Note: the PDK is modified. The flow below ran on IHP SG13G2 with a modified .lib file, in which the cells' delays, pin capacitances and power were randomly rescaled. The results are therefore not those of the original IHP SG13G2. The other PDK files (.lef, .gds, wire RC) are unchanged.

[src/rtl/mips_multicycle_ctrl.sv]
// Control FSM for the shared-memory MIPS multicycle datapath: sequences one
// instruction at a time, stalls on mem_ready and counts retired instructions.
module mips_multicycle_ctrl (
    input  logic        clock,
    input  logic        reset,
    input  logic [5:0]  opcode,
    input  logic [5:0]  funct,
    input  logic        zero,
    input  logic        mem_ready,
    output logic        pc_en,
    output logic        iord,
    output logic        mem_write,
    output logic        ir_write,
    output logic        reg_dst,
    output logic        mem_to_reg,
    output logic        reg_write,
    output logic        alu_src_a,
    output logic [1:0]  alu_src_b,
    output logic [2:0]  alu_control,
    output logic [1:0]  pc_src,
    output logic [3:0]  state,
    output logic        instr_retired,
    output logic        illegal_op,
    output logic [31:0] retired_count
);

    localparam logic [3:0] FETCH    = 4'd0;
    localparam logic [3:0] DECODE   = 4'd1;
    localparam logic [3:0] MEMADR   = 4'd2;
    localparam logic [3:0] MEMREAD  = 4'd3;
    localparam logic [3:0] MEMWB    = 4'd4;
    localparam logic [3:0] MEMWRITE = 4'd5;
    localparam logic [3:0] EXECUTE  = 4'd6;
    localparam logic [3:0] ALUWB    = 4'd7;
    localparam logic [3:0] BRANCH   = 4'd8;
    localparam logic [3:0] ADDIEX   = 4'd9;
    localparam logic [3:0] ADDIWB   = 4'd10;
    localparam logic [3:0] JUMP     = 4'd11;

    localparam logic [5:0] OP_RTYPE = 6'b000000;
    localparam logic [5:0] OP_LW    = 6'b100011;
    localparam logic [5:0] OP_SW    = 6'b101011;
    localparam logic [5:0] OP_BEQ   = 6'b000100;
    localparam logic [5:0] OP_ADDI  = 6'b001000;
    localparam logic [5:0] OP_J     = 6'b000010;

    localparam logic [2:0] ALU_ADD = 3'b010;
    localparam logic [2:0] ALU_SUB = 3'b110;
    localparam logic [2:0] ALU_AND = 3'b000;
    localparam logic [2:0] ALU_OR  = 3'b001;
    localparam logic [2:0] ALU_SLT = 3'b111;

    logic [3:0] state_q;
    logic [3:0] state_d;
    logic       pc_write;
    logic       branch;
    logic       ir_write_c;
    logic       reg_write_c;
    logic       mem_write_c;
    logic       retire_c;
    logic       illegal_c;

    // Returns {legal, alu_control}; unsupported funct codes fall back to add.
    function automatic logic [3:0] alu_decode(input logic [5:0] fn);
        case (fn)
            6'b100000: alu_decode = {1'b1, ALU_ADD};
            6'b100010: alu_decode = {1'b1, ALU_SUB};
            6'b100100: alu_decode = {1'b1, ALU_AND};
            6'b100101: alu_decode = {1'b1, ALU_OR};
            6'b101010: alu_decode = {1'b1, ALU_SLT};
            default:   alu_decode = {1'b0, ALU_ADD};
        endcase
    endfunction

    always_comb begin
        state_d     = FETCH;
        pc_write    = 1'b0;
        branch      = 1'b0;
        iord        = 1'b0;
        mem_write_c = 1'b0;
        ir_write_c  = 1'b0;
        reg_dst     = 1'b0;
        mem_to_reg  = 1'b0;
        reg_write_c = 1'b0;
        alu_src_a   = 1'b0;
        alu_src_b   = 2'b00;
        alu_control = ALU_ADD;
        pc_src      = 2'b00;
        retire_c    = 1'b0;
        illegal_c   = 1'b0;

        case (state_q)
            FETCH: begin
                alu_src_b = 2'b01;
                if (mem_ready) begin
                    ir_write_c = 1'b1;
                    pc_write   = 1'b1;
                    state_d    = DECODE;
                end else begin
                    state_d = FETCH;
                end
            end
            DECODE: begin
                // Branch target is computed here so BRANCH can use ALUOut.
                alu_src_b = 2'b11;
                case (opcode)
                    OP_LW, OP_SW: state_d = MEMADR;
                    OP_RTYPE:     state_d = EXECUTE;
                    OP_BEQ:       state_d = BRANCH;
                    OP_ADDI:      state_d = ADDIEX;
                    OP_J:         state_d = JUMP;
                    default: begin
                        illegal_c = 1'b1;
                        state_d   = FETCH;
                    end
                endcase
            end
            MEMADR: begin
                alu_src_a = 1'b1;
                alu_src_b = 2'b10;
                state_d   = (opcode == OP_SW) ? MEMWRITE : MEMREAD;
            end
            MEMREAD: begin
                iord    = 1'b1;
                state_d = mem_ready ? MEMWB : MEMREAD;
            end
            MEMWB: begin
                mem_to_reg  = 1'b1;
                reg_write_c = 1'b1;
                retire_c    = 1'b1;
                state_d     = FETCH;
            end
            MEMWRITE: begin
                iord        = 1'b1;
                mem_write_c = 1'b1;
                retire_c    = mem_ready;
                state_d     = mem_ready ? FETCH : MEMWRITE;
            end
            EXECUTE: begin
                alu_src_a   = 1'b1;
                alu_control = alu_decode(funct)[2:0];
                if (alu_decode(funct)[3]) begin
                    state_d = ALUWB;
                end else begin
                    illegal_c = 1'b1;
                    state_d   = FETCH;
                end
            end
            ALUWB: begin
                reg_dst     = 1'b1;
                reg_write_c = 1'b1;
                retire_c    = 1'b1;
                state_d     = FETCH;
            end
            BRANCH: begin
                alu_src_a   = 1'b1;
                alu_control = ALU_SUB;
                pc_src      = 2'b01;
                branch      = 1'b1;
                retire_c    = 1'b1;
                state_d     = FETCH;
            end
            ADDIEX: begin
                alu_src_a = 1'b1;
                alu_src_b = 2'b10;
                state_d   = ADDIWB;
            end
            ADDIWB: begin
                reg_write_c = 1'b1;
                retire_c    = 1'b1;
                state_d     = FETCH;
            end
            JUMP: begin
                pc_src   = 2'b10;
                pc_write = 1'b1;
                retire_c = 1'b1;
                state_d  = FETCH;
            end
            default: state_d = FETCH;
        endcase
    end

    // Write strobes and pulses are masked directly by reset so nothing
    // leaks out while reset is held, even though FETCH decodes mem_ready.
    assign pc_en         = (pc_write | (branch & zero)) & reset;
    assign ir_write      = ir_write_c & reset;
    assign reg_write     = reg_write_c & reset;
    assign mem_write     = mem_write_c & reset;
    assign instr_retired = retire_c & reset;
    assign illegal_op    = illegal_c & reset;
    assign state         = state_q;

    always_ff @(posedge clock or negedge reset) begin
        if (!reset) begin
            state_q       <= FETCH;
            retired_count <= 32'd0;
        end else begin
            state_q <= state_d;
            if (retire_c) begin
                retired_count <= retired_count + 32'd1;
            end
        end
    end

endmodule

[config.mk]
export PLATFORM = ihp-sg13g2
export DESIGN_NAME = mips_multicycle_ctrl
export DESIGN_NICKNAME = d
export VERILOG_FILES = /design/src/rtl/mips_multicycle_ctrl.sv
export SDC_FILE = /design/constraint.sdc
export NUM_CORES = 1
export LEC_CHECK = 0
export BUFFER_PORTS_ARGS = -buffer_cell sg13g2_buf_2
export CAP_MARGIN = 20
export CORE_MARGIN = 30
export CORE_UTILIZATION = 35
export CTS_BUF_LIST = sg13g2_buf_2 sg13g2_buf_4 sg13g2_buf_8
export CTS_CLUSTER_SIZE = 4
export DETAILED_ROUTE_END_ITERATION = 10
export LIB_FILES = /design/modified/sg13g2_stdcell_typ_1p20V_25C.lib
export PLACE_DENSITY_LB_ADDON = 0.15
export SYNTH_ARGS = -nofsm -noshare
export SYNTH_HDL_FRONTEND = slang
export SYNTH_SLANG_ARGS = --single-unit
[constraint.sdc]
create_clock -name clock -period 1 [get_ports clock]
set_input_delay 0.05 -clock clock [delete_from_list [all_inputs] [get_ports clock]]
set_output_delay 0.05 -clock clock [all_outputs]
set_load 0.05 [all_outputs]
[ihp-sg13g2_excerpts/config.mk]
# Excerpt of ihp-sg13g2/config.mk
# A value set with ?= is a default, which the design's own settings replace.
export DONT_USE_CELLS += \
sg13g2_lgcp_1 \
sg13g2_sighold \
sg13g2_slgcp_1 \
sg13g2_dfrbp_2
export CORE_MARGIN ?= 17.5
export PLACE_DENSITY ?= 0.65
export MIN_ROUTING_LAYER    ?= Metal2
export MAX_ROUTING_LAYER    ?= Metal5
[ihp-sg13g2_excerpts/tech.lef]
# Excerpt of ihp-sg13g2/lef/sg13g2_tech.lef
LAYER Metal2
  TYPE ROUTING ;
  DIRECTION VERTICAL ;
  PITCH 0.48 ;
  WIDTH 0.20 ;
END Metal2
LAYER Metal3
  TYPE ROUTING ;
  DIRECTION HORIZONTAL ;
  PITCH 0.42 ;
  WIDTH 0.20 ;
END Metal3
LAYER Metal4
  TYPE ROUTING ;
  DIRECTION VERTICAL ;
  PITCH 0.48 ;
  WIDTH 0.20 ;
END Metal4
LAYER Metal5
  TYPE ROUTING ;
  DIRECTION HORIZONTAL ;
  PITCH 0.42 ;
  WIDTH 0.20 ;
END Metal5
# Excerpt of ihp-sg13g2/lef/sg13g2_stdcell.lef
SITE CoreSite
  CLASS CORE ;
  SIZE 0.48 BY 3.78 ;
END CoreSite
[ihp-sg13g2_excerpts/setRC.tcl]
# Excerpt of ihp-sg13g2/setRC.tcl
# Resistance in kohm and capacitance in pF, per um of wire. Final timing uses extracted values instead.
set_layer_rc -layer Metal2 -resistance 2.53519E-03 -capacitance 1.69121E-04
set_layer_rc -layer Metal3 -resistance 1.54329E-03 -capacitance 1.82832E-04
set_layer_rc -layer Metal4 -resistance 6.31424E-04 -capacitance 1.66454E-04
set_layer_rc -layer Metal5 -resistance 6.84051E-04 -capacitance 8.57431E-05
set_wire_rc -signal -resistance 2.07259E-03 -capacitance 1.73072E-04
set_wire_rc -clock -resistance 2.48603E-03 -capacitance 1.44812E-04
[ihp-sg13g2_excerpts/modified/cells.lib]
/* Modified .lib (not the original IHP SG13G2 values) */
/* An excerpt, not the whole library; the values are the modified ones that the flow read. Cells:
   for some kinds of gate, the type with the most instances after synthesis (run 1). It also covers
   part of the worst setup path after synthesis (run 1). Some of that path's arcs have their delay
   table, with only the index points near the path's slews and loads. Of an arc's conditions, only
   those that set its delay on the path are kept. The other tables are samples, cut to their first
   index points. Everything else is left out. */
/* /design/modified/sg13g2_stdcell_typ_1p20V_25C.lib (modified) */
library (sg13g2_stdcell_typ_1p20V_25C) {
  delay_model : table_lookup;
  capacitive_load_unit (1,pf);
  leakage_power_unit : "1pW";
  time_unit : "1ns";
  voltage_unit : "1V";
  nom_voltage : 1.2;
  power_lut_template (POWER_7x7ds1) {
    variable_1 : input_transition_time;
    variable_2 : total_output_net_capacitance;
  }
  lu_table_template (TIMING_DELAY_7x7ds1) {
    variable_1 : input_net_transition;
    variable_2 : total_output_net_capacitance;
  }
  power_lut_template (passive_POWER_7x1ds1) {
    variable_1 : input_transition_time;
  }
  cell (sg13g2_a21oi_1) {
    area : 9.072;
    cell_leakage_power : 98.4502;
    pin (Y) {
      direction : "output";
      function : "!((A1*A2)+B1)";
      timing () {
        related_pin : "B1";
        timing_sense : negative_unate;
        timing_type : combinational;
        when : "(A1 * !A2)";
        cell_fall (TIMING_DELAY_7x7ds1) {
          index_1 ("0.174, 0.3294");
          index_2 ("0.001, 0.0234");
          values ( \
            "0.0584245, 0.16277", \
            "0.0740918, 0.217094" \
          );
        }
      }
    }
    pin (A1) {
      direction : "input";
      capacitance : 0.00253169;
    }
    pin (A2) {
      direction : "input";
      capacitance : 0.00256157;
    }
    pin (B1) {
      direction : "input";
      capacitance : 0.00241776;
    }
  }
  cell (sg13g2_and2_1) {
    area : 9.072;
    cell_leakage_power : 136.234;
    pin (X) {
      direction : "output";
      function : "(A*B)";
      timing () {
        related_pin : "B";
        timing_sense : positive_unate;
        timing_type : combinational;
        cell_rise (TIMING_DELAY_7x7ds1) {
          index_1 ("0.0966, 0.174");
          index_2 ("0.0234, 0.039, 0.0648, 0.108");
          values ( \
            "0.1697, 0.212909, 0.283838, 0.402434", \
            "0.191753, 0.235019, 0.306077, 0.4245" \
          );
        }
      }
    }
    pin (A) {
      direction : "input";
      capacitance : 0.00221203;
    }
    pin (B) {
      direction : "input";
      capacitance : 0.00220642;
    }
  }
  cell (sg13g2_buf_2) {
    area : 9.072;
    cell_leakage_power : 179.73;
    pin (X) {
      direction : "output";
      function : "A";
      timing () {
        related_pin : "A";
        timing_sense : positive_unate;
        timing_type : combinational;
        cell_rise (TIMING_DELAY_7x7ds1) {
          index_1 ("0.0966, 0.174, 0.3294");
          index_2 ("0.001, 0.0468");
          values ( \
            "0.0757418, 0.133426", \
            "0.0953637, 0.154247", \
            "0.123762, 0.186071" \
          );
        }
      }
    }
    pin (A) {
      direction : "input";
      capacitance : 0.00272403;
    }
  }
  cell (sg13g2_dfrbpq_1) {
    area : 48.9888;
    cell_leakage_power : 413.518;
    pin (Q) {
      direction : "output";
      function : "IQ";
      timing () {
        related_pin : "CLK";
        timing_sense : non_unate;
        timing_type : rising_edge;
        cell_rise (TIMING_DELAY_7x7ds1) {
          index_1 ("0.0186, 0.0966");
          index_2 ("0.0234, 0.039, 0.0648, 0.108");
          values ( \
            "0.188323, 0.225141, 0.286231, 0.387841", \
            "0.220747, 0.257664, 0.318449, 0.420127" \
          );
        }
      }
    }
    pin (CLK) {
      direction : "input";
      capacitance : 0.00321283;
      internal_power () {
        rise_power (passive_POWER_7x1ds1) {
          index_1 ("0.0186, 0.0966, 0.174");
          values ( \
            "0.0154655, 0.0149247, 0.0149617" \
          );
        }
      }
    }
    pin (D) {
      direction : "input";
      capacitance : 0.00164676;
    }
    pin (RESET_B) {
      direction : "input";
      capacitance : 0.00590053;
    }
    ff (IQ,IQN) {
      clear : "RESET_B'";
      clocked_on : "CLK";
      next_state : "D";
    }
  }
  cell (sg13g2_inv_1) {
    area : 5.4432;
    cell_leakage_power : 52.9227;
    pin (Y) {
      direction : "output";
      function : "!(A)";
      timing () {
        related_pin : "A";
        timing_sense : negative_unate;
        timing_type : combinational;
        cell_rise (TIMING_DELAY_7x7ds1) {
          index_1 ("0.0186, 0.0966");
          index_2 ("0.001, 0.0234");
          values ( \
            "0.0178913, 0.0738603", \
            "0.0346551, 0.11082" \
          );
        }
      }
    }
    pin (A) {
      direction : "input";
      capacitance : 0.00260938;
    }
  }
  cell (sg13g2_mux2_1) {
    area : 18.144;
    cell_leakage_power : 211.852;
    pin (X) {
      direction : "output";
      function : "(!S*A0)+(S*A1)";
      timing () {
        related_pin : "A0";
        timing_sense : positive_unate;
        timing_type : combinational;
        cell_rise (TIMING_DELAY_7x7ds1) {
          index_1 ("0.0186, 0.0966");
          index_2 ("0.001, 0.0234, 0.039");
          values ( \
            "0.0824283, 0.156109, 0.202423", \
            "0.119481, 0.193509, 0.239924" \
          );
        }
      }
    }
    pin (A0) {
      direction : "input";
      capacitance : 0.00236347;
    }
    pin (A1) {
      direction : "input";
      capacitance : 0.00245192;
    }
    pin (S) {
      direction : "input";
      capacitance : 0.00429276;
    }
  }
  cell (sg13g2_nand2_1) {
    area : 7.2576;
    cell_leakage_power : 39.8103;
    pin (Y) {
      direction : "output";
      function : "!(A*B)";
      timing () {
        related_pin : "A";
        timing_sense : negative_unate;
        timing_type : combinational;
        cell_rise (TIMING_DELAY_7x7ds1) {
          index_1 ("0.0186, 0.0966, 0.174");
          index_2 ("0.001, 0.0234, 0.039");
          values ( \
            "0.0199918, 0.0764371, 0.114484", \
            "0.0384609, 0.113971, 0.153376", \
            "0.0476778, 0.143711, 0.187822" \
          );
        }
      }
    }
    pin (A) {
      direction : "input";
      capacitance : 0.00242418;
    }
    pin (B) {
      direction : "input";
      capacitance : 0.00250162;
    }
  }
  cell (sg13g2_nor2_1) {
    area : 7.2576;
    cell_leakage_power : 46.4372;
    pin (Y) {
      direction : "output";
      function : "!(A+B)";
      timing () {
        related_pin : "B";
        timing_sense : negative_unate;
        timing_type : combinational;
        cell_rise (TIMING_DELAY_7x7ds1) {
          index_1 ("0.0186, 0.0966");
          index_2 ("0.0234, 0.039, 0.0648, 0.108");
          values ( \
            "0.147738, 0.22702, 0.357441, 0.575905", \
            "0.178805, 0.258175, 0.389099, 0.607931" \
          );
        }
      }
      internal_power () {
        related_pin : "B";
        rise_power (POWER_7x7ds1) {
          index_1 ("0.0186, 0.0966");
          index_2 ("0.001, 0.0234");
          values ( \
            "0.00261938, 0.0031093", \
            "0.00252156, 0.00281228" \
          );
        }
      }
    }
    pin (A) {
      direction : "input";
      capacitance : 0.00328393;
    }
    pin (B) {
      direction : "input";
      capacitance : 0.00315258;
    }
  }
  cell (sg13g2_nor2b_1) {
    area : 9.072;
    pin (Y) {
      direction : "output";
      function : "!(A+!B_N)";
      timing () {
        related_pin : "B_N";
        timing_sense : positive_unate;
        timing_type : combinational;
        cell_rise (TIMING_DELAY_7x7ds1) {
          index_1 ("0.0186, 0.0966");
          index_2 ("0.001, 0.0234, 0.039");
          values ( \
            "0.0632637, 0.178815, 0.257835", \
            "0.0927775, 0.208547, 0.287809" \
          );
        }
      }
    }
    pin (A) {
      direction : "input";
      capacitance : 0.00315736;
    }
    pin (B_N) {
      direction : "input";
      capacitance : 0.0024472;
    }
  }
  cell (sg13g2_o21ai_1) {
    area : 9.072;
    cell_leakage_power : 127.906;
    pin (Y) {
      direction : "output";
      function : "!((A1+A2)*B1)";
      timing () {
        related_pin : "A1";
        timing_sense : negative_unate;
        timing_type : combinational;
        cell_rise (TIMING_DELAY_7x7ds1) {
          index_1 ("0.0186, 0.0966, 0.174");
          index_2 ("0.001, 0.0234");
          values ( \
            "0.051468, 0.172193", \
            "0.0734182, 0.197145", \
            "0.0876907, 0.218499" \
          );
        }
      }
    }
    pin (A1) {
      direction : "input";
      capacitance : 0.0034727;
    }
    pin (A2) {
      direction : "input";
      capacitance : 0.00344082;
    }
    pin (B1) {
      direction : "input";
      capacitance : 0.00330592;
    }
  }
  cell (sg13g2_or2_1) {
    area : 9.072;
    cell_leakage_power : 73.5328;
    pin (X) {
      direction : "output";
      function : "(A+B)";
      timing () {
        related_pin : "A";
        timing_sense : positive_unate;
        timing_type : combinational;
        cell_rise (TIMING_DELAY_7x7ds1) {
          index_1 ("0.0186, 0.0966, 0.174");
          index_2 ("0.001, 0.0234, 0.039");
          values ( \
            "0.0462207, 0.10032, 0.135935", \
            "0.0766949, 0.131223, 0.166881", \
            "0.0963475, 0.151588, 0.187213" \
          );
        }
      }
    }
    pin (A) {
      direction : "input";
      capacitance : 0.00224656;
    }
    pin (B) {
      direction : "input";
      capacitance : 0.00209038;
    }
  }
  cell (sg13g2_xnor2_1) {
    area : 14.5152;
    cell_leakage_power : 118.808;
    pin (Y) {
      direction : "output";
      function : "!(A^B)";
      timing () {
        related_pin : "A";
        timing_sense : non_unate;
        timing_type : combinational;
        cell_rise (TIMING_DELAY_7x7ds1) {
          index_1 ("0.0186, 0.0966, 0.174");
          index_2 ("0.001, 0.0234");
          values ( \
            "0.0500444, 0.171502", \
            "0.0753828, 0.201096", \
            "0.0911234, 0.226658" \
          );
        }
      }
      internal_power () {
        related_pin : "B";
        rise_power (POWER_7x7ds1) {
          index_1 ("0.0186, 0.0966");
          index_2 ("0.001, 0.0234");
          values ( \
            "0.0121706, 0.01212", \
            "0.0116547, 0.0118959" \
          );
        }
      }
    }
    pin (A) {
      direction : "input";
      capacitance : 0.004385;
    }
    pin (B) {
      direction : "input";
      capacitance : 0.00396888;
    }
  }
}
# results with the modified .lib
# After elaboration in Yosys (flattened, before gate mapping)
# Cells that the tools add are included.
# op_classes
add_sub_neg	1
n_mul	0
div_mod_pow	0
n_lt_le_gt_ge	0
n_eq_ne	21
shift	0
mux	26
bitwise	8
reduce_logical	9
# op_table
cell	count
6-bit == test, second input constant	7
4-bit one-hot mux with 5 select lines	2
32-bit by 1-bit adder with 32-bit output, second input constant	1
4-bit one-hot mux with 7 select lines	1
4-bit by 3-bit == test with 1-bit output, second input constant	4
4-bit == test, second input constant	4
1-bit two-way mux	12
3-bit two-way mux	4
4-bit by 2-bit == test with 1-bit output, second input constant	2
1-bit AND	7
6-bit by 2-bit == test with 1-bit output, second input constant	1
6-bit by 3-bit == test with 1-bit output, second input constant	1
6-bit by 4-bit == test with 1-bit output, second input constant	1
6-bit logical NOT	1
1-bit one-hot mux with 2 select lines	3
2-bit one-hot mux with 3 select lines	1
3-bit one-hot mux with 2 select lines	1
2-bit OR reduction	3
6-bit OR reduction	1
5-bit OR reduction	1
4-bit by 1-bit == test with 1-bit output, second input constant	1
4-bit logical NOT	1
4-bit two-way mux	1
2-bit one-hot mux with 2 select lines	1
3 further kinds	3
# totals
regBits	36
latch_bits	0
ramBits	0
mem_bits_ro	0
inputBits	16
out_inout_bits	53
elab_cells	67
n_memories	0

# Logic depth before layout (Yosys ltp)
# Gate-level depths: netlist (run 1).
# logic_depth
ltp_word	6
ltp_mapped	7
ltp_nobuf	5

# Worst setup path before layout (run 1)
# No wires, ideal clock.
# synth_timing
path_type	register to output
start	register state_q[2] (netlist: state[2])
end	output reg_write
t_arrival_ps	1188
t_required_ps	950
path_slack_ps	-238
stages_incl_launch_ff	6
n_path_buf	1
cell_sequence	dfrbpq_1 buf_2 nor2b_1 and2_1 a21oi_1 nor2_1
# synth_between
elab_chain_len	4
elab_cells_between_ends	6
classes_between	eq/ne (3); mux (1); bitwise (1); reduce/logical (1)
# synth_lines
item	line	text
start, declared	53	logic [3:0] state_q;
start signal, assigned	198	state_q <= state_d;
4-bit == test / 4-bit by 3-bit == test with 1-bit output (equally long branches)	92	case (state_q)
3-bit OR reduction (no line) (*)	-	
1-bit two-way mux (*)	92	
1-bit AND (*)	187	assign reg_write = reg_write_c & reset;
end, declared	16	output logic reg_write,
# Mark *: on every way between the ends. The rest lies on a longest branch, timed or not.

# Worst setup path in the final report (run 1)
# Ends and elaborated chain as after synthesis.

# Cells and area after synthesis (run 1), for the excerpt's cell types
# synth_cells_by_type
cell_type	count	total_area_um2
dfrbpq_1	36	1763.6
nor2_1	21	152.4
xnor2_1	20	290.3
inv_1	17	92.5
nand2_1	14	101.6
o21ai_1	13	117.9
and2_1	11	99.8
a21oi_1	7	63.5
nor2b_1	6	54.4
buf_2	4	36.3
or2_1	3	27.2
mux2_1	2	36.3
types not in the excerpt (13)	83	917.9
all cells	237	3753.8

# Cell delays on the worst setup path before layout (run 1)
# No wires, ideal clock.
# synth_path_start
path_type	register to output
launch_clock_arrival_ns	0.0000
# synth_path_arcs
cell_type	pins	edge_in_out	input_transition_ns	fanout	load_pF	arc_delay_ns	t_out_ns
dfrbpq_1	CLK -> Q	rise -> rise	0.0000	3	0.0552	0.2559	0.2559
buf_2	A -> X	rise -> rise	0.1961	10	0.0305	0.1376	0.3935
nor2b_1	B_N -> Y	rise -> rise	0.0621	6	0.0156	0.1550	0.5485
and2_1	B -> X	rise -> rise	0.1428	2	0.0525	0.2632	0.8117
a21oi_1	B1 -> Y	rise -> fall	0.2197	1	0.0031	0.0737	0.8854
nor2_1	B -> Y	fall -> rise	0.0679	1	0.0500	0.3024	1.1879
# synth_path_end
t_arrival_ns	1.1879
t_required_ns	0.9500
path_slack_ns	-0.2379

# results with the modified .lib
==> flow_summary.toml, run 1 <==
[outcome]
status = "complete, no violations"

[routing]
postRouteAntennaNets = 0
avgViaCountPerCell = 5.342
drc = 0
first_pass_iters = 4
avgRoutedWirePerCell_um = 24.97
vias = 1939
drt_iter0_markers = 58
wirelength_um = 9064

[timing]
hold_ws_ns = 0.08182
relSlewSlack_pct = 91.98
maxSlewViolCount = 0
rsz0062_at_grt = "true"
clock_skew_ns = 0.005876
worst-slew-pin-transition_ns = 0.2011
drv_fanout = 0
fin_crit_ns = 0.9702
timing.final.ws_setup_ns = 0.02980
hold_viol = 0
finalSetupViolCount = 0
max_clock_freq_ghz = 1.031
setup-tns-final_ns = 0
period_share_pct = 97.02

[placed_design]
dp_slack_ns = 0.003086
portBuffers = 68
hpwl_um = 7271
dp_cells = 332
gp_congestion = 0.5094
dpl-instance-area_um2 = 4705

[setup_path]
end_kind = "output pin"
worst_ep_arrival_time_ns = 0.92
cp_num_buf_inv = 4
cp_cell_sequence = "buf_8 -> nor2b_2 -> buf_2 -> buf_1 -> and2_1 -> a21oi_2 -> nor2_2 -> buf_8"
crit_type = "reg2out"
max_stage_delay_ns = 0.17
crit_fanout = 5
crit_top_cell = "buf_8"
startpoint_type = "register"
cpMaxStageDelayCell = "dfrbpq_2"
critical_path_required_ns = 0.95
worst_path_dominant_cell_family = "simple AND/OR/NAND/NOR gates"

[global_route]
grt_pass1_vias = 1966
grt_first_pass_wirelength_um = 12900
grt_overflow = 0
antenna_found_initial = 0
grt_start_max_net_pins = 9
grt.total_usage_pct = 4.469

[run]
drv_cap = 0

[clock_network]
cts.path.max_buffers = 2
clk_pin_slew_ns = 0.03
clk_latency_ns = 0.18
clock-sinks = 36
cts_made_buffers = 9
cts-root-buf = "buf_4"
htree_levels = 3
ctsHoldBuffers = 0
cts_tree = "built"

[pwr]
leakagePower_nw = 350.9
p_per_area_nw_per_um2 = 994.6
max-vdd-ir-drop_mv = 10.49

[worst_hold_path]
min_path_type = "in2reg"

[cells_and_area]
drive_above_1_share_pct = 41.87
syn_to_final_growth_pct = 39.15
fin_area_um2 = 5224
fill_cells = 631
antenna_cells = 0
fin_nets = 374
stdcell_count = 363

[synth]
syn_area_per_cell_um2 = 15.84
mappedNetlistArea_um2 = 3754
synth_seq_cells = 36
synth_top_area_share_pct = 46.98
yosysSeqAreaShare_pct = 46.98
synth_area_leaders = "dfrbpq_1 (47%), xnor2_1 (7.7%), xor2_1 (5.8%), nor2_1 (4.1%), nor3_1 (3.4%)"
ys_warn_count = 1
syn_inst = 237
synth_top_area_cell = "dfrbpq_1"
yosysUniqueCellTypes = 25
synth.net_count = 253

[floorplan]
start_util_pct = 35.64
die_h_um = 163.6
core_um2 = 10530
die_area_um2 = 26750
io_pins = 69
taps = 0
die_w_um = 163.6
rows = 27
## power by group
group / internal [mW] / total (mW) / switching (mW)
Clock: 0.544 / 0.925 / 0.381
Sequential: 2.87 / 2.93 / 0.0521
Combinational: 0.561 / 1.34 / 0.782
## sequential cells by signal, indices dropped and copies added (netlist names)
register / flops
retired_count: 32
state: 4
## Yosys cell counts
cell	count
and3_1	4
nand4_1	11
a21oi_1	7
and4_1	4
buf_1	4
xor2_1	15
xnor2_1	20
dfrbpq_1	36
nor2b_1	6
nor4_1	7
buf_2	4
or2_1	3
nor3_1	14
and2_1	11
a22oi_1	4
a21oi_2	1
mux2_1	2
nand2b_1	6
buf_4	1
a21o_1	1
inv_1	17
nand3_1	11
o21ai_1	13
nor2_1	21
nand2_1	14
## placed cells by master (no fill, tap or decap), types with 4 or more instances in the layout
cell type and count:
o21ai_1 13, nand3_1 11, nor2b_1 4, nor2_1 18, nand4_1 11, buf_2 75, and2_1 10, and4_1 4
a22oi_1 4, nor4_2 6, buf_4 21, xnor2_1 20, nand2_1 11, buf_1 32, nor3_2 10, buf_8 4
dfrbpq_2 22, dfrbpq_1 14, nand2b_1 6, a21oi_1 5, inv_1 19, xor2_1 15, nor3_1 4
## tightest hold or removal path, delay by kind of cell
kind          cells  cell delay [ns]
simple gates      3             0.12
buf+inv           1             0.05
## metal layers
| metal | vias to the layer above | GRT usage, % | wire length, um |
|---|---|---|---|
| Metal1 | 1081 | - | - |
| Metal2 | 845 | 11.47 | 5235 |
| Metal3 | 13 | 6.919 | 3787 |
| Metal4 | 0 | 0 | 42 |
| Metal5 | - | 0 | 0 |
## kinds of logic after synthesis
| family | after synthesis | share of synthesized area (%) |
|---|---|---|
| AND/OR/NAND/NOR | 112 | 27.21 |
| flip-flops | 36 | 46.98 |
| XOR/XNOR | 35 | 13.53 |
| AO/OA/AOI/OAI | 26 | 6.714 |
| buffers and inverters | 26 | 4.592 |
| multiplexers | 2 | 0.9667 |
## stage by stage
stage / util, % / total power, mW
2_1_floorplan: - / 3.745
6_report: 49.60 / 5.195
3_3_place_gp: 44.67 / 4.139
5_1_grt: 49.60 / 5.384
3_5_place_dp: 44.67 / 4.139
4_1_cts: 47.49 / 5.117
## timing repair
action / CTS / global route
hold endpoints to repair: 0 / 0
cloned: 0 / 0
endpoints found under the setup margin: 8 / 34
setup buffers: 6 / 9
gates resized for setup: 9 / 29
pin swaps: 4 / 13
## final timing paths
path,from,endpoint,slack (ns),cells past startpoint
setup / recovery,state[2],reg_write,0.03,8
hold / removal,opcode[4],state[3],0.08,4
setup reg to reg,state[2],retired_count[31],0.04,7
hold reg to reg,retired_count[24],retired_count[24],0.24,1
max in group asynchronous,reset,retired_count[24],0.55,3
min in group asynchronous,reset,retired_count[12],0.17,2
## cell type report
class | instances | area, um2 | area share (%)
Multi-Input combinational cell | 175 | 1998 | 38.24
Inverter | 17 | 94.35 | 1.806
Clock buffer | 13 | 188.7 | 3.612
Timing Repair Buffer | 119 | 1123 | 21.50
Sequential cell | 36 | 1804 | 34.53
Clock inverter | 3 | 16.33 | 0.3126
Power figures use the tool's default switching activity.
==> run 2, diff against run 1 <==
CORE_UTILIZATION = 40   (was 35)
# results with the modified .lib
==> run 2 against run 1 <==
Die area shrank 8.0%; clock skew shrank 0.0012 ns; global-route usage grew 0.20 points; maximum frequency shrank 1.9%; critical endpoint is now retired_count[24]; combinational power is essentially flat; power shrank 0.80%; final cell count shrank 2.5%.
==> flow_summary.toml, run 2 (synthesis results as in run 1) <==
[worst_hold_path]
min_path_type = "in2reg"

[floorplan]
die_area_um2 = 24610
die_w_um = 156.9
rows = 25
die_h_um = 156.9
core_um2 = 9117
start_util_pct = 41.17
io_pins = 69
taps = 0

[routing]
avgViaCountPerCell = 5.387
drc = 0
wl_metal2_um = 4833
wl_metal4_um = 146
first_pass_iters = 4
vias = 1907
wirelength_um = 8673
avgRoutedWirePerCell_um = 24.50
postRouteAntennaNets = 0
wl_metal3_um = 3694
drt_iter0_markers = 83

[setup_path]
critical_path_required_ns = 1.07
crit_fanout = 8
end_kind = "register"
crit_type = "reg2reg"
max_stage_delay_ns = 0.17
cp_cell_sequence = "and4_1 -> nand2_1 -> or2_1 -> buf_4 -> nor4_2 -> xor2_1"
worst_ep_arrival_time_ns = 1.06
startpoint_type = "register"
cpMaxStageDelayCell = "dfrbpq_2"

[pwr]
leakagePower_nw = 262.5
p_per_area_nw_per_um2 = 1002
max-vdd-ir-drop_mv = 12.86

[timing]
worst-slew-pin-transition_ns = 0.1870
period_share_pct = 98.92
drv_fanout = 0
setup-tns-final_ns = 0
fin_crit_ns = 0.9892
rsz0062_at_grt = "true"
relSlewSlack_pct = 92.54
hold_viol = 0
finalSetupViolCount = 0
timing.final.ws_setup_ns = 0.01076
maxSlewViolCount = 0
max_clock_freq_ghz = 1.011
clock_skew_ns = 0.004679

[placed_design]
dp_slack_ns = 0.005338
hpwl_um = 7040
dpl-instance-area_um2 = 4661
portBuffers = 68
gp_congestion = 0.5311

[cells_and_area]
largest_reg_flops = 32
drive_above_1_share_pct = 41.81
antenna_cells = 0
syn_to_final_growth_pct = 36.97
multi_input_area_um2 = 2001
regMostFlops = "retired_count"
mostFrequentLayoutCells = "buf_2 (69), buf_1 (28), buf_4 (24)"
fill_cells = 539
fin_nets = 365
fin_area_um2 = 5142
final_common_cell = "buf_2"
ff_latch_area_um2 = 1805
final_util_pct = 56.40

[clock_network]
cts-root-buf = "buf_4"
ctsHoldBuffers = 0
htree_levels = 3
clock-sinks = 36
clk_latency_ns = 0.18
cts_made_buffers = 9
cts.path.max_buffers = 2
cts_tree = "built"
clk_pin_slew_ns = 0.04

[global_route]
grt.total_usage_pct = 4.671
grt_first_pass_wirelength_um = 12540
grt_overflow = 0
grt_pass1_vias = 1905
grt_start_max_net_pins = 9
antenna_found_initial = 0

[run]
drv_cap = 0

[outcome]
status = "complete, no violations"
==> run 2: changes by cell type in the layout (fill, tap and decap cells not counted), sizes merged <==
cell | before | now
buf | 132 | 123
==> run 2: cell type report <==
class,count,area share [%]
inverter,17,1.835
sequential,36,35.11
clock inverter,3,0.3176
timing repair buffer,110,20.15
multi-input combinational,175,38.92
clock buffer,13,3.670
==> run 2: worst max-delay path, delay by kind of cell, from the launching register on <==
kind	cells	cell delay, ns
and+or+nand+nor	4	0.49
DFF	1	0.17
buffers and inverters	1	0.10
xor gates and xnor gates	1	0.12
==> run 2: timing repair <==
item | in CTS | in global routing
setup buffers | 0 | 12
endpoints found under the setup margin | 12 | 30
pin swaps | 2 | 12
gates resized for setup | 14 | 24
==> run 2: metal layers <==
| metal | global-route usage [%] | part of all wire, % | up-vias |
|---|---|---|---|
| Metal2 | 11.72 | 56 | 819 |
| Metal1 | - | - | 1064 |
| Metal5 | 0 | 0 | - |
| Metal3 | 7.433 | 43 | 24 |
| Metal4 | 0 | 1.7 | 0 |
==> run 2: through the flow <==
step	hold slack [ns]	power, mW	std cells
CTS	0.06823	5.098	342
floorplan	0.1325	3.745	237
global route	0.07909	5.330	354
global placement	0.2295	4.123	326
detailed placement	0.2331	4.125	326
finish	0.08023	5.154	354
==> run 2: where the power goes <==
| group | internal [mW] | switching (mW) |
|---|---|---|
| registers | 2.88 | 0.0484 |
| logic | 0.536 | 0.779 |
| clock network | 0.544 | 0.370 |
| total | 3.96 | 1.20 |
==> run 2: path summary, 6_finish.rpt <==
kind	slack, ns	to	startpoint	cells after the start
worst max register to register	0.01	retired_count[24]	retired_count[18]	6
min in group asynchronous	0.19	state[3]	reset	2
worst max-delay path	0.01	retired_count[24]	retired_count[18]	6
worst min register to register	0.24	retired_count[26]	retired_count[26]	1
worst min-delay path	0.08	state[3]	opcode[4]	4
max in group asynchronous	0.58	retired_count[20]	reset	3
==> run 3, diff against run 2 <==
ABC_AREA = 1   (was unset)
# results with the modified .lib
==> run 3 against run 2 <==
The flow now finishes with violations (setup timing); maximum frequency down 24%; die area is 2.1% lower; register-to-register slack worse by 0.31 ns; synthesized cell count grew 6.8%.
==> flow_summary.toml, run 3 <==
[synth]
synth.net_count = 269
synth_area_leaders = "dfrbpq_1 (49%), nand2_1 (8.2%), inv_1 (7.4%), xnor2_1 (6.8%), nor2_1 (4.2%)"
ys_top_cells_by_count = "inv_1 (49), nand2_1 (41), dfrbpq_1 (36), nor2_1 (21), xnor2_1 (17)"
yosysSeqAreaShare_pct = 48.60
synth_top_area_cell = "dfrbpq_1"
ys.flop_type = "dfrbpq_1"
syn_area_per_cell_um2 = 14.34
mappedNetlistArea_um2 = 3629
yosysUniqueCellTypes = 24
yosys.cell_count.top_type = "inv_1"
synth_seq_cells = 36
syn_inst = 253
synth_top_area_share_pct = 48.60
ys_warn_count = 1

[routing]
drc = 0
drt_iter0_markers = 57
first_pass_iters = 4
avgRoutedWirePerCell_um = 21.09
vias = 2072
wirelength_um = 9070
avgViaCountPerCell = 4.819
postRouteAntennaNets = 0

[floorplan]
die_area_um2 = 24100
rows = 25
taps = 0
die_w_um = 155.2
start_util_pct = 40.61
die_h_um = 155.2
io_pins = 69
core_um2 = 8936

[timing]
hold_ws_ns = 0.07480
max_clock_freq_ghz = 0.7687
setup-tns-final_ns = -4.209
timing.final.ws_setup_ns = -0.3008
clock_skew_ns = 0.005983
fin_crit_ns = 1.301
period_share_pct = 130.1
worst-slew-pin-transition_ns = 0.1937
rsz0062_at_grt = "true"
finalSetupViolCount = 26
maxSlewViolCount = 0
relSlewSlack_pct = 92.27
hold_viol = 0
drv_fanout = 0

[cells_and_area]
fin_nets = 441
largest_reg_flops = 32
syn_to_final_growth_pct = 49.65
regMostFlops = "retired_count"
drive_above_1_share_pct = 38.37
fin_area_um2 = 5431
fill_cells = 518
final_common_cell = "buf_1"
final_util_pct = 60.77
stdcell_count = 430
mostFrequentLayoutCells = "buf_1 (78), buf_2 (74), inv_1 (45)"
antenna_cells = 0

[global_route]
grt_use_metal2_pct = 13.77
grt_use_metal4_pct = 0
grt_first_pass_wirelength_um = 13980
grt_pass1_vias = 2195
grt_overflow = 0
grtUsagemetal3_pct = 7.490
grt.total_usage_pct = 5.141
grt_start_max_net_pins = 9
top_usage_layer = "Metal2"
antenna_found_initial = 0

[clock_network]
clk_pin_slew_ns = 0.04
clock-sinks = 36
cts.path.max_buffers = 2
cts_made_buffers = 9
cts-root-buf = "buf_4"
htree_levels = 3
cts_tree = "built"
clk_latency_ns = 0.17

[pwr]
max-vdd-ir-drop_mv = 14.13
p_per_area_nw_per_um2 = 969.4
leakagePower_nw = 232.0

[setup_path]
r2r_end = "retired_count[30]"
crit_fanout = 3
rr_worst_depth = 14
r2r-start = "state[3]"
critical_path_required_ns = 1.07
startpoint_type = "register"
endpoint = "retired_count[30]"
crit_type = "reg2reg"
worst_ep_arrival_time_ns = 1.37
rrSetupSlack_ns = -0.30
end_kind = "register"
startpoint = "state[3]"

[placed_design]
portBuffers = 68
dp_cells = 387
gp_congestion = 0.5138
dpl-instance-area_um2 = 4808
hpwl_um = 7237

[run]
drv_cap = 0

[outcome]
violations = "setup timing"
status = "finished, violations left"

[worst_hold_path]
min_path_type = "in2async"
run 3: worst min-delay path by stage:
stage / startpoint / end / depth (start not counted)
after global routing: reset / retired_count[14] / 1
after global placement: retired_count[31] / retired_count[31] / 1
final: reset / retired_count[14] / 1
after floorplan: reset / retired_count[10] / 0
after CTS: reset / retired_count[14] / 1
after detailed placement: retired_count[31] / retired_count[31] / 1
run 3: cell families (layout without fill, tap and decap cells):
family          after synthesis  in the layout  share of synthesized area, %
simple gates                122            122                         29.00
compound gates               20             20                         5.249
flops                        36             36                         48.60
xor+xnor                     23             23                         9.200
buf+inv                      52            229                         7.950
run 3: area by class of cell:
type | count | area (um2) | area share [%]
repair buffers | 161 | 1404 | 25.86
flip-flops and latches | 36 | 1793 | 33.01
clock buffers | 13 | 188.7 | 3.475
inverters | 52 | 304.8 | 5.613
clock inverters | 3 | 16.33 | 0.3007
multi-input cells | 165 | 1724 | 31.74
run 3: routing by layer:
metal,vias up,wire [um]
Metal5,-,0
Metal2,882,5474
Metal4,0,67
Metal1,1176,-
Metal3,14,3529
run 3: what timing repair did:
item	CTS	global route
endpoints found under the setup margin	25	39
resized for setup	27	22
hold endpoints to repair	0	0
hold buffers	0	0
pin swaps	16	22
setup buffers	38	15
run 3: critical path, stage by stage (launching register included):
cell and delay [ns]:
dfrbpq_2 0.17, buf_4 0.06, nor2_2 0.07, nand2_2 0.05, nand2_2 0.04, nor2b_2 0.03, nand2_2 0.04, nand4_1 0.10
buf_2 0.09, nor3_2 0.06, nand4_1 0.09, buf_4 0.09, nor3_2 0.09, nand3_1 0.12, xnor2_1 0.11
run 3: report_power, final:
part	switching [mW]	total [mW]	internal [mW]
Clock	0.367	0.911	0.544
Sequential	0.0512	2.97	2.92
Combinational	0.824	1.39	0.562
run 3: through the flow:
step	worst slack (ns)	power (mW)
6_report	-0.3008	5.264
5_1_grt	-0.3754	5.449
4_1_cts	-0.2851	5.213
3_5_place_dp	-0.3186	4.168
3_3_place_gp	-0.2479	4.162
2_1_floorplan	-0.4625	3.719
